## src/rtl/instr_fetch_unit_if.sv

```systemverilog
// Instruction memory request/response channel used by the fetch stage.
// master = fetch unit, slave = instruction memory.
interface instr_fetch_unit_if;
  logic        imem_req_valid;
  logic        imem_req_ready;
  logic [31:0] imem_req_addr;
  logic        imem_resp_valid;
  logic [31:0] imem_resp_data;

  modport master (
    output imem_req_valid,
    output imem_req_addr,
    input  imem_req_ready,
    input  imem_resp_valid,
    input  imem_resp_data
  );

  modport slave (
    input  imem_req_valid,
    input  imem_req_addr,
    output imem_req_ready,
    output imem_resp_valid,
    output imem_resp_data
  );
endinterface

```

## src/rtl/instr_fetch_unit.sv

```systemverilog
// Fetch stage: owns the fetch PC, one outstanding imem request,
// single-entry output buffer feeding the IF/ID register.
module instr_fetch_unit #(
  parameter logic [31:0] RESET_PC  = 32'h0000_0000,
  parameter logic [31:0] NOP_INSTR = 32'h0000_0013
) (
  input  logic                      clk,
  input  logic                      reset,
  input  logic                      stall,
  input  logic                      redirect_valid,
  input  logic [31:0]               redirect_pc,
  instr_fetch_unit_if.master        imem,
  output logic [31:0]               if_instr_out,
  output logic [31:0]               if_pc_out,
  output logic                      if_valid_out
);

  typedef enum logic [1:0] {
    IDLE,
    REQ,
    WAIT
  } state_t;

  state_t      state;
  state_t      state_n;
  logic [31:0] pc;
  logic [31:0] pc_n;
  logic        kill;
  logic        kill_n;
  logic        reqv_n;
  logic [31:0] addr_n;
  logic        valid_n;
  logic [31:0] instr_n;
  logic [31:0] pco_n;
  logic [31:0] rpc;
  logic [31:0] tgt;

  assign rpc = redirect_pc & ~32'h3;
  assign tgt = redirect_valid ? rpc : pc;

  always_ff @(posedge clk or negedge reset) begin
    if (!reset) begin
      state               <= IDLE;
      pc                  <= RESET_PC;
      kill                <= 1'b0;
      imem.imem_req_valid <= 1'b0;
      imem.imem_req_addr  <= RESET_PC;
      if_valid_out        <= 1'b0;
      if_instr_out        <= NOP_INSTR;
      if_pc_out           <= RESET_PC;
    end else begin
      state               <= state_n;
      pc                  <= pc_n;
      kill                <= kill_n;
      imem.imem_req_valid <= reqv_n;
      imem.imem_req_addr  <= addr_n;
      if_valid_out        <= valid_n;
      if_instr_out        <= instr_n;
      if_pc_out           <= pco_n;
    end
  end

  always_comb begin
    state_n = state;
    pc_n    = pc;
    kill_n  = kill;
    reqv_n  = imem.imem_req_valid;
    addr_n  = imem.imem_req_addr;
    valid_n = if_valid_out;
    instr_n = if_instr_out;
    pco_n   = if_pc_out;

    if (if_valid_out && !stall) begin
      valid_n = 1'b0;
      instr_n = NOP_INSTR;
    end

    unique case (state)
      IDLE: begin
        // Issue only if the buffer will be empty at the next edge.
        if (!(if_valid_out && stall)) begin
          state_n = REQ;
          reqv_n  = 1'b1;
          addr_n  = tgt;
          pc_n    = tgt + 32'd4;
          kill_n  = 1'b0;
        end else if (redirect_valid) begin
          pc_n = rpc;
        end
      end
      REQ: begin
        if (imem.imem_req_ready) begin
          state_n = WAIT;
          reqv_n  = 1'b0;
        end
        if (redirect_valid) begin
          pc_n   = rpc;
          kill_n = 1'b1;
        end
      end
      WAIT: begin
        if (imem.imem_resp_valid) begin
          state_n = IDLE;
          if (!kill && !redirect_valid) begin
            valid_n = 1'b1;
            instr_n = imem.imem_resp_data;
            pco_n   = imem.imem_req_addr;
          end
        end
        if (redirect_valid) begin
          pc_n   = rpc;
          kill_n = 1'b1;
        end
      end
      default: state_n = IDLE;
    endcase

    if (redirect_valid) begin
      valid_n = 1'b0;
      instr_n = NOP_INSTR;
    end
  end

endmodule

```

## src/flat_wrapper.sv

```systemverilog
// flat-port wrapper written by rule: the top's interface ports become plain ports
module instr_fetch_unit_flat 
#(
  parameter logic [31:0] RESET_PC  = 32'h0000_0000,
  parameter logic [31:0] NOP_INSTR = 32'h0000_0013
)
  (clk, reset, stall, redirect_valid, redirect_pc, if_instr_out, if_pc_out, if_valid_out, imem_imem_req_valid, imem_imem_req_addr, imem_imem_req_ready, imem_imem_resp_valid, imem_imem_resp_data);
  instr_fetch_unit_if imem_i ();
  input  logic clk;
  input  logic reset;
  input  logic stall;
  input  logic redirect_valid;
  input  logic [31:0] redirect_pc;
  output logic [31:0] if_instr_out;
  output logic [31:0] if_pc_out;
  output logic if_valid_out;
  output wire logic [$bits(imem_i.imem_req_valid)-1:0] imem_imem_req_valid;
  output wire logic [$bits(imem_i.imem_req_addr)-1:0] imem_imem_req_addr;
  input wire logic [$bits(imem_i.imem_req_ready)-1:0] imem_imem_req_ready;
  input wire logic [$bits(imem_i.imem_resp_valid)-1:0] imem_imem_resp_valid;
  input wire logic [$bits(imem_i.imem_resp_data)-1:0] imem_imem_resp_data;
  assign imem_imem_req_valid = imem_i.imem_req_valid;
  assign imem_imem_req_addr = imem_i.imem_req_addr;
  assign imem_i.imem_req_ready = imem_imem_req_ready;
  assign imem_i.imem_resp_valid = imem_imem_resp_valid;
  assign imem_i.imem_resp_data = imem_imem_resp_data;
  instr_fetch_unit #(.RESET_PC(RESET_PC), .NOP_INSTR(NOP_INSTR)) u_core (.clk(clk), .reset(reset), .stall(stall), .redirect_valid(redirect_valid), .redirect_pc(redirect_pc), .imem(imem_i), .if_instr_out(if_instr_out), .if_pc_out(if_pc_out), .if_valid_out(if_valid_out));
endmodule
```

## config.mk

```make
export PLATFORM = asap7
export DESIGN_NAME = instr_fetch_unit_flat
export DESIGN_NICKNAME = d
export VERILOG_FILES = /design/src/rtl/instr_fetch_unit_if.sv /design/src/rtl/instr_fetch_unit.sv /design/src/flat_wrapper.sv
export SDC_FILE = /design/constraint.sdc
export NUM_CORES = 1
export LEC_CHECK = 0
export ABC_AREA = 1
export BUFFER_PORTS_ARGS = -buffer_cell BUFx2_ASAP7_75t_R
export CAP_MARGIN = 40
export CORE_UTILIZATION = 56
export CORNER = BC
export CTS_CLUSTER_SIZE = 10
export DETAILED_ROUTE_END_ITERATION = 16
export PLACE_DENSITY = 0.82
export SETUP_SLACK_MARGIN = 10.0
export SLEW_MARGIN = 10
export SYNTH_ARGS = -nofsm -noshare
export SYNTH_HDL_FRONTEND = slang
export SYNTH_SLANG_ARGS = --single-unit
```

## constraint.sdc

```tcl
# times in ps, capacitances in fF
create_clock -name clk -period 260 [get_ports clk]
set_input_delay 26 -clock clk [delete_from_list [all_inputs] [get_ports clk]]
set_output_delay 26 -clock clk [all_outputs]
set_load 2 [all_outputs]
```

==> results of run 1 <==
power groups by stage:
stage                     combinational, µW  sequential [µW]  clock, µW
after global routing                   1620             1330        811
after floorplan                        1140             1310          0
after global placement                 1500             1320          0
final                                  1550             1320        783
after detailed placement               1510             1330          0
after CTS                              1550             1320        788
state kept, by name (all words and copies together) (netlist names):
register and flops:
u_core.if_instr_out 32, u_core.if_pc_out 32, u_core.if_valid_out 1, u_core.imem.imem_req_addr 32, u_core.imem.imem_req_valid 1, u_core.kill 1, u_core.pc 32, u_core.state 2
layout by cell type (no fill, tap or decap), types with 2 or more instances in the layout:
cell         synthesis  routed
NAND2x2              8       8
AOI21x1             10      10
XNOR2x1              3       3
NAND2x1             59      59
BUFx2               30     257
BUFx8                0       2
NAND3x1             14      14
XNOR2x2              3       3
XOR2x2               6       6
OA21x2               9       9
OR2x2                8       8
AO21x1             113     113
TIEHIx1              1     133
AO21x2               2       2
NOR2x1             107     107
AND3x1               9       9
INVx1              133     133
XOR2x1               2       2
BUFx10               0      16
INVx5                0       4
INVx2                3       3
NOR2x2               5       5
OAI21x1             41      41
NOR3x1               3       3
BUFx6f               2       8
AND2x2              19      19
BUFx3                3      20
OA211x2             29      29
INVx3                0       5
DFFASRHQNx1        133     133
OAI22x1              3       3
cell type report:
cell class | instances | area, µm² | area share
multi-input cells | 461 | 46.70 | 0.3377
repair buffers | 283 | 21.51 | 0.1555
inverters | 136 | 5.992 | 0.04333
clock inverters | 10 | 0.8602 | 0.006220
flip-flops and latches | 133 | 50.42 | 0.3645
well taps | 100 | 2.916 | 0.02108
clock buffers | 22 | 4.097 | 0.02962
tie cells | 133 | 5.817 | 0.04206
cell families after synthesis:
logic type | Yosys count | synth area share
AOI/OAI and AO/OA | 209 | 0.1972
DFF | 133 | 0.4727
xor gates and xnor gates | 14 | 0.02173
buffers and inverters | 174 | 0.08926
other | 1 | 0.0004101
and+or+nand+nor | 238 | 0.2187
layer usage:
layer | vias up | global-route usage | wire (µm)
M7 | - | 0 | 0
M6 | 0 | 0 | 0
M5 | 0 | 0.02908 | 92
M4 | 101 | 0.03037 | 287
M3 | 612 | 0.2244 | 1096
M2 | 4179 | 0.2670 | 772
M1 | 3072 | - | -
through the flow:
stage                     worst slack, ps    util  cell area [µm²]
after floorplan                     31.37       -            112.4
after global placement              17.48  0.6816            126.7
after detailed placement            15.72  0.6816            126.7
after CTS                           17.21  0.7436            138.2
after global routing                10.61  0.7440            138.3
final                               17.90  0.7440            138.3
critical path: cells and delay by family, from the launching register on:
| kind | cells | cell delay [ps] |
|---|---|---|
| xor+xnor | 1 | 23 |
| compound gates | 1 | 8 |
| flops | 1 | 50 |
| buf+inv | 1 | 25 |
| simple gates | 6 | 113 |
final timing paths:
| path | end | cells past startpoint |
|---|---|---|
| worst max-delay path | u_core.pc[29] | 9 |
| worst min-delay path | u_core.pc[10] | 5 |
| worst max register to register | u_core.pc[29] | 9 |
| worst min register to register | u_core.imem.imem_req_addr[29] | 1 |
| max in group asynchronous | u_core.if_instr_out[1] | 5 |
| min in group asynchronous | u_core.if_pc_out[15] | 5 |
==> results.sh, run 1 <==
export IMPL_hold_ws_ps=2.221
export IMPL_max_slew_worst_pin_slew_ps=120.4
export IMPL_reg2reg_slack_ps=18
export IMPL_swShare=0.3779
export IMPL_grt_pass1_wl_mm=3.613
export IMPL_rsz0062_at_grt="false"
export IMPL_rows=50
export IMPL_dieArea_um2=249.7
export IMPL_clk_latency_ps=62
export IMPL_die_y_um=15.80
export IMPL_nNetsFinal=1235
export IMPL_power_switching_uw=1377
export IMPL_drive_above_1_share=0.3489
export IMPL_synthTopCellsByArea="DFFASRHQNx1 (47%), AO21x1 (9.3%), NOR2x1 (8.8%)"
export IMPL_cts_hold_buffers=90
export IMPL_drc_errors=0
export IMPL_cts_setup_buffers=0
export IMPL_reg2reg_from="u_core.state[0]"
export IMPL_finalCritPeriodShare=0.9311
export IMPL_grt_max_degree=47
export IMPL_clockBufferDepth=2
export IMPL_yosysWarnings=1
export IMPL_cts_buffers=17
export IMPL_hold_class="primary input to flop"
export IMPL_first_global_vias=7381
export IMPL_port_buffers=165
export IMPL_htree_levels=4
export IMPL_clkTransAtPathRegs_ps=12
export IMPL_crit_arrival_ps=287
export IMPL_crit_start="u_core.state[0]"
export IMPL_via_per_inst=6.232
export IMPL_cp_required_ps=305
export IMPL_clock_sinks=133
export IMPL_status="finished, final reports clean"
export IMPL_slew_headroom=0.6236
export IMPL_num_vias=7964
export IMPL_peakVddDrop_mv=9.530
export IMPL_combinationalPowerShare=0.424
export IMPL_cap_violations=0
export IMPL_yosysTopAreaCellShare=0.4727
export IMPL_critPathMaxFanout=13
export IMPL_synth_async_sr_flop_share=1.000
export IMPL_min_from="redirect_pc[10]"
export IMPL_grt_overflow=0
export IMPL_finalSetupViolCount=0
export IMPL_leakage_uw=0.06846
export IMPL_avgRoutedWirePerCell_um=1.760
export IMPL_p_seq_frac=0.361
export IMPL_syn_avg_cell_area_um2=0.1387
export IMPL_first_iter_violations=191
export IMPL_cpMaxStageDelayCell="DFFASRHQNx1"
export IMPL_ys_flop_type="DFFASRHQNx1"
export IMPL_ctsResizeCount=0
export IMPL_fmaxAchievable_ghz=4.131
export IMPL_die_w_um=15.80
export IMPL_antenna_cells=0
export IMPL_cts_root_buf="BUFx4"
export IMPL_dp_hpwl_mm=1.577
export IMPL_max_stage_delay_ps=50
export IMPL_p_per_area_nw_per_um2=26340
export IMPL_power_uw=3643
export IMPL_fin_setup_tns_ps=0
export IMPL_io_pin_count=168
export IMPL_intPower_uw=2266
export IMPL_netlist_instances=769
export IMPL_post_place_cells=1155
export IMPL_netlist_area_um2=106.7
export IMPL_coreArea_um2=185.9
export IMPL_clkPwrFrac=0.215
export IMPL_initial_core_util=0.5738
export IMPL_finalHoldViolCount=0
export IMPL_cp_end_kind="flop"
export IMPL_cts_tree="done"
export IMPL_finalWirelength_mm=2.249
export IMPL_yosysTopAreaCell="DFFASRHQNx1"
export IMPL_fin_cells=1278
export IMPL_drv_slew=0
export IMPL_num_fill_cells=913
export IMPL_gp_congestion=0.5491
export IMPL_area_growth_pct=29.66
export IMPL_synth_common_cells="DFFASRHQNx1 (133), INVx1 (133), AO21x1 (113)"
export IMPL_worst_setup_path_type="flop to flop"
export IMPL_path_cells="NAND2x1 -> NOR2x2 -> BUFx3 -> AND2x2 -> NAND2x2 -> NOR3x2 -> NAND3x1 -> XOR2x2 -> OAI21x1"
export IMPL_finClkSkew_ps=3.882
export IMPL_synth_distinct_cells=35
export IMPL_synth_seq_cells=133
export IMPL_synth_seq_area_share=0.4727
export IMPL_startpoint_type="flop"
export IMPL_antenna_left=0
export IMPL_finalCriticalPeriod_ps=242.1
export IMPL_dr_pass1_iters=3
export IMPL_grt_total_usage=0.1120
Power figures use the tool's default switching activity.
==> inputs of run 2 (changes only) <==
Settings changed: PLACE_DENSITY 0.82 to 0.92.
==> run 2 against run 1 <==
Compared with the run above:
- cell area up 0.22%
- critical endpoint unchanged
- global-route usage increased by 0.77 points
- utilization is 0.16 points higher
- via count increased by 3.5%
==> results.sh, run 2 (synthesis gave the netlist of run 1 again) <==
export IMPL_status="finished, final reports clean"
export IMPL_clk_latency_ps=62
export IMPL_grt_overflow=0
export IMPL_clockBufferDepth=2
export IMPL_via_per_inst=6.462
export IMPL_clkPwrFrac=0.222
export IMPL_finalSetupViolCount=0
export IMPL_drc_errors=0
export IMPL_cpMaxStageDelayCell="DFFASRHQNx1"
export IMPL_rsz0062_at_grt="false"
export IMPL_path_cells="NAND2x1 -> NOR2x2 -> BUFx6f -> AND2x2 -> NAND2x2 -> NOR3x2 -> NAND3x1 -> XOR2x2 -> OAI21x1"
export IMPL_drive_above_1_share=0.3478
export IMPL_dr_pass1_iters=4
export IMPL_first_iter_violations=180
export IMPL_hold_ws_ps=3.257
export IMPL_finalCriticalPeriod_ps=241.9
export IMPL_max_stage_delay_ps=50
export IMPL_leakage_uw=0.06888
export IMPL_io_pin_count=168
export IMPL_intPower_uw=2280
export IMPL_critPathMaxFanout=21
export IMPL_coreArea_um2=185.9
export IMPL_dp_hpwl_mm=1.581
export IMPL_grt_pass1_wl_mm=3.856
export IMPL_dieArea_um2=249.7
export IMPL_combinationalPowerShare=0.421
export IMPL_p_seq_frac=0.357
export IMPL_gp_congestion=0.5437
export IMPL_die_y_um=15.80
export IMPL_peakVddDrop_mv=9.593
export IMPL_num_fill_cells=793
export IMPL_clkTransAtPathRegs_ps=12
export IMPL_finalWirelength_mm=2.405
export IMPL_max_slew_worst_pin_slew_ps=144.3
export IMPL_grt_total_usage=0.1197
export IMPL_startpoint_type="flop"
export IMPL_cts_setup_buffers=0
export IMPL_die_w_um=15.80
export IMPL_final_common_cell="BUFx2"
export IMPL_fin_setup_tns_ps=0
export IMPL_finClkSkew_ps=4.187
export IMPL_grt_max_degree=61
export IMPL_clock_sinks=133
export IMPL_hold_class="primary input to flop"
export IMPL_cts_buffers=17
export IMPL_cts_root_buf="BUFx4"
export IMPL_worst_setup_path_type="flop to flop"
export IMPL_finalHoldViolCount=0
export IMPL_swShare=0.3824
export IMPL_power_uw=3691
export IMPL_slew_headroom=0.5492
export IMPL_finalCritPeriodShare=0.9302
export IMPL_cts_tree="done"
export IMPL_cp_end_kind="flop"
export IMPL_power_switching_uw=1411
export IMPL_initial_core_util=0.5738
export IMPL_post_place_cells=1152
export IMPL_fmaxAchievable_ghz=4.135
export IMPL_rows=50
export IMPL_first_global_vias=7719
export IMPL_crit_arrival_ps=287
export IMPL_area_growth_pct=29.95
export IMPL_htree_levels=4
export IMPL_cap_violations=0
export IMPL_num_vias=8245
export IMPL_final_cell_mix="BUFx2 (256), INVx1 (133), DFFASRHQNx1 (133), TIEHIx1 (133), AO21x1 (113)"
export IMPL_p_per_area_nw_per_um2=26630
export IMPL_antenna_cells=0
export IMPL_cp_required_ps=305
export IMPL_fin_cells=1276
export IMPL_antenna_left=0
export IMPL_nNetsFinal=1233
export IMPL_drv_slew=0
export IMPL_avgRoutedWirePerCell_um=1.885
export IMPL_port_buffers=165
## run 2: cell types whose count changed in the layout (fill, tap and decap cells not counted)
cell	previous run	this run
INVx4	1	3
BUFx24	0	1
BUFx6f	8	7
BUFx12	1	3
BUFx8	2	0
INVx5	4	6
BUFx2	257	256
BUFx3	20	17
INVx3	5	3
## run 2: what timing repair did
action	in CTS	in global routing
resized for setup	0	0
hold buffers	91	1
hold endpoints to repair	87	1
## run 2: per-stage QoR
step / area, µm² / utilization / worst slack, ps
floorplan: 112.4 / - / 31.37
global placement: 126.7 / 0.6818 / 16.89
detailed placement: 126.7 / 0.6818 / 15.42
CTS: 138.5 / 0.7453 / 23.62
global route: 138.6 / 0.7456 / 14.02
finish: 138.6 / 0.7456 / 18.14
## run 2: layer usage
layer  vias up  wire (µm)  GRT usage
M4          95        352    0.03196
M5           0         85    0.03106
M3         692       1214     0.2460
M2        4389        752     0.2777
M7           -          0          0
M1        3069          -          -
M6           0          0          0
## run 2: layout make-up
type                    count  area, µm²  area share
flip-flops and latches    133      50.42      0.3637
multi-input cells         461      46.70      0.3369
repair buffers            281      21.61      0.1559
inverters                 136      5.992     0.04323
tie cells                 133      5.817     0.04197
clock buffers              20      4.068     0.02935
well taps                 100      2.916     0.02104
clock inverters            12      1.094    0.007889
## run 2: worst max-delay path, delay by kind of cell (launching register included)
family | cells | cell delay (ps)
compound gates | 1 | 9
xor+xnor | 1 | 24
buf+inv | 1 | 22
flops | 1 | 50
simple gates | 6 | 113
## run 2: path summary, 6_finish.rpt
check                                                     end  cells after the start  slack, ps                           from
worst max-delay path                            u_core.pc[29]                      9         18                u_core.state[0]
worst min-delay path            u_core.imem.imem_req_addr[29]                      4          3                redirect_pc[29]
worst max register to register                  u_core.pc[29]                      9         18                u_core.state[0]
worst min register to register  u_core.imem.imem_req_addr[29]                      1         39  u_core.imem.imem_req_addr[29]
max in group asynchronous              u_core.if_instr_out[0]                      4        190                          reset
min in group asynchronous              u_core.if_instr_out[6]                      4          4                          reset
## run 2: power by group through the flow
stage	Sequential [µW]	Clock (µW)	Combinational [µW]
after global placement	1320	0	1490
final	1320	818	1550
after detailed placement	1330	0	1500
after global routing	1330	847	1630
after CTS	1320	820	1550
after floorplan	1310	0	1140
==> inputs of run 3 (changes only) <==
Settings changed: RECOVER_POWER set to 100.
==> run 3 against run 2 <==
Compared with the run above:
- utilization down 0.47 points
- count of clock-buffer cells in the layout unchanged
- critical endpoint unchanged
- wire length down 0.21%
- clock skew about the same
- via count up 0.18%
- sequential power about the same
- non-clock buffer count unchanged
- register-to-register slack about the same
- highest routed layer unchanged
- clock power about the same
==> results.sh, run 3 (synthesis gave the netlist of run 1 again) <==
export IMPL_gp_congestion=0.5437
export IMPL_max_slew_worst_pin_slew_ps=183.9
export IMPL_antenna_cells=0
export IMPL_peakVddDrop_mv=9.564
export IMPL_port_buffers=165
export IMPL_cts_buffers=17
export IMPL_io_pin_count=168
export IMPL_hold_ws_ps=3.528
export IMPL_p_per_area_nw_per_um2=26800
export IMPL_via_per_inst=6.473
export IMPL_whs_endpoint="u_core.imem.imem_req_addr[29]"
export IMPL_place_area_um2=126.7
export IMPL_reg2reg_from="u_core.state[0]"
export IMPL_first_iter_violations=185
export IMPL_grt_max_degree=61
export IMPL_avgRoutedWirePerCell_um=1.881
export IMPL_grt_overflow=0
export IMPL_startpoint_type="flop"
export IMPL_rsz0062_at_grt="false"
export IMPL_reg2reg_slack_ps=17
export IMPL_leakage_uw=0.06771
export IMPL_post_place_cells=1152
export IMPL_htree_levels=4
export IMPL_area_growth_pct=29.13
export IMPL_num_fill_cells=805
export IMPL_coreArea_um2=185.9
export IMPL_final_cell_mix="BUFx2 (265), INVx1 (135), DFFASRHQNx1 (133), TIEHIx1 (133), AO21x1 (113)"
export IMPL_finalHoldViolCount=0
export IMPL_status="finished, final reports clean"
export IMPL_drive_above_1_share=0.3427
export IMPL_cap_violations=0
export IMPL_first_global_vias=7719
export IMPL_drv_slew=0
export IMPL_finClkSkew_ps=4.202
export IMPL_worst_r2r_endpoint="u_core.pc[29]"
export IMPL_clockBufferDepth=2
export IMPL_clock_sinks=133
export IMPL_final_common_cell="BUFx2"
export IMPL_clk_latency_ps=62
export IMPL_drc_errors=0
export IMPL_r2r_cells=9
export IMPL_min_from="redirect_pc[29]"
export IMPL_finalCritPeriodShare=0.9332
export IMPL_cp_required_ps=305
export IMPL_clkTransAtPathRegs_ps=13
export IMPL_postLayoutCellArea_um2=137.7
export IMPL_finalSetupViolCount=0
export IMPL_fin_cells=1276
export IMPL_finalWirelength_mm=2.400
export IMPL_initial_core_util=0.5738
export IMPL_cp_end_kind="flop"
export IMPL_nNetsFinal=1233
export IMPL_antenna_left=0
export IMPL_num_vias=8260
export IMPL_critPathMaxFanout=21
export IMPL_die_w_um=15.80
export IMPL_die_y_um=15.80
export IMPL_dr_pass1_iters=4
export IMPL_cts_root_buf="BUFx4"
export IMPL_finalCriticalPeriod_ps=242.6
export IMPL_fmaxAchievable_ghz=4.121
export IMPL_min_delay_path_depth=4
export IMPL_grt_total_usage=0.1197
export IMPL_dieArea_um2=249.7
export IMPL_crit_arrival_ps=288
export IMPL_hold_class="primary input to flop"
export IMPL_grt_pass1_wl_mm=3.856
export IMPL_power_uw=3692
export IMPL_cts_tree="done"
export IMPL_worst_setup_path_type="flop to flop"
export IMPL_dp_hpwl_mm=1.581
export IMPL_rows=50
export IMPL_slew_headroom=0.4254
export IMPL_fin_setup_tns_ps=0
export IMPL_ctsResizeCount=0
==> run 3: changes by cell type in the layout (fill, tap and decap cells not counted) <==
cell    previous run  this run
INVx1            133       135
BUFx2            256       265
BUFx3             17        12
BUFx6f             7         4
AND4x1             1         2
BUFx24             1         0
AND4x2             1         0
NOR2x2             5         2
NOR2x1           107       110
INVx2              3         1
==> run 3: stage by stage <==
stage / setup WS (ps) / util
detailed placement: 15.42 / 0.6818
global route: 8.746 / 0.7409
floorplan: 31.37 / -
CTS: 23.62 / 0.7453
global placement: 16.89 / 0.6818
finish: 17.36 / 0.7409
==> run 3: what timing repair did <==
action / CTS / global route
setup buffers: 0 / 0
hold endpoints to repair: 87 / 1
hold buffers: 91 / 1
==> run 3: metal layers <==
layer  vias up  global-route usage  routed length, µm
M1        3070                   -                  -
M7           -                   0                  0
M3         690              0.2460               1214
M4          93             0.03196                335
M2        4407              0.2777                760
M6           0                   0                  0
M5           0             0.03106                 90
==> run 3: area by class of cell <==
| type | count | area, µm² | share of cell area |
|---|---|---|---|
| flip-flops and latches | 133 | 50.42 | 0.3660 |
| inverters | 136 | 5.963 | 0.04329 |
| clock inverters | 12 | 1.094 | 0.007939 |
| well taps | 100 | 2.916 | 0.02117 |
| repair buffers | 281 | 20.95 | 0.1521 |
| tie cells | 133 | 5.817 | 0.04224 |
| clock buffers | 20 | 4.068 | 0.02953 |
| multi-input cells | 461 | 46.51 | 0.3377 |
==> run 3: worst max path at each step <==
stage / start / slack, ps / end
floorplan: u_core.state[1] / 31 / u_core.pc[23]
global placement: redirect_valid / 17 / u_core.pc[29]
detailed placement: redirect_valid / 15 / u_core.pc[21]
CTS: u_core.state[0] / 24 / u_core.pc[29]
global route: u_core.state[0] / 9 / u_core.pc[15]
finish: u_core.state[0] / 17 / u_core.pc[29]
==> run 3: power breakdown <==
group	leakage [µW]	total [µW]	internal, µW	switching, µW
Combinational	0.0480	1560	712	844
Clock	0.00472	817	469	348
Sequential	0.0150	1320	1100	218
Total	0.0677	3690	2280	1410
==> run 3: critical path, cell delays in order (launching register included) <==
cell	delay, ps
DFFASRHQNx1	50
NAND2x1	19
NOR2x2	15
BUFx6f	22
AND2x2	23
NAND2x2	18
NOR3x2	24
NAND3x1	15
XOR2x2	24
OAI21x1	9
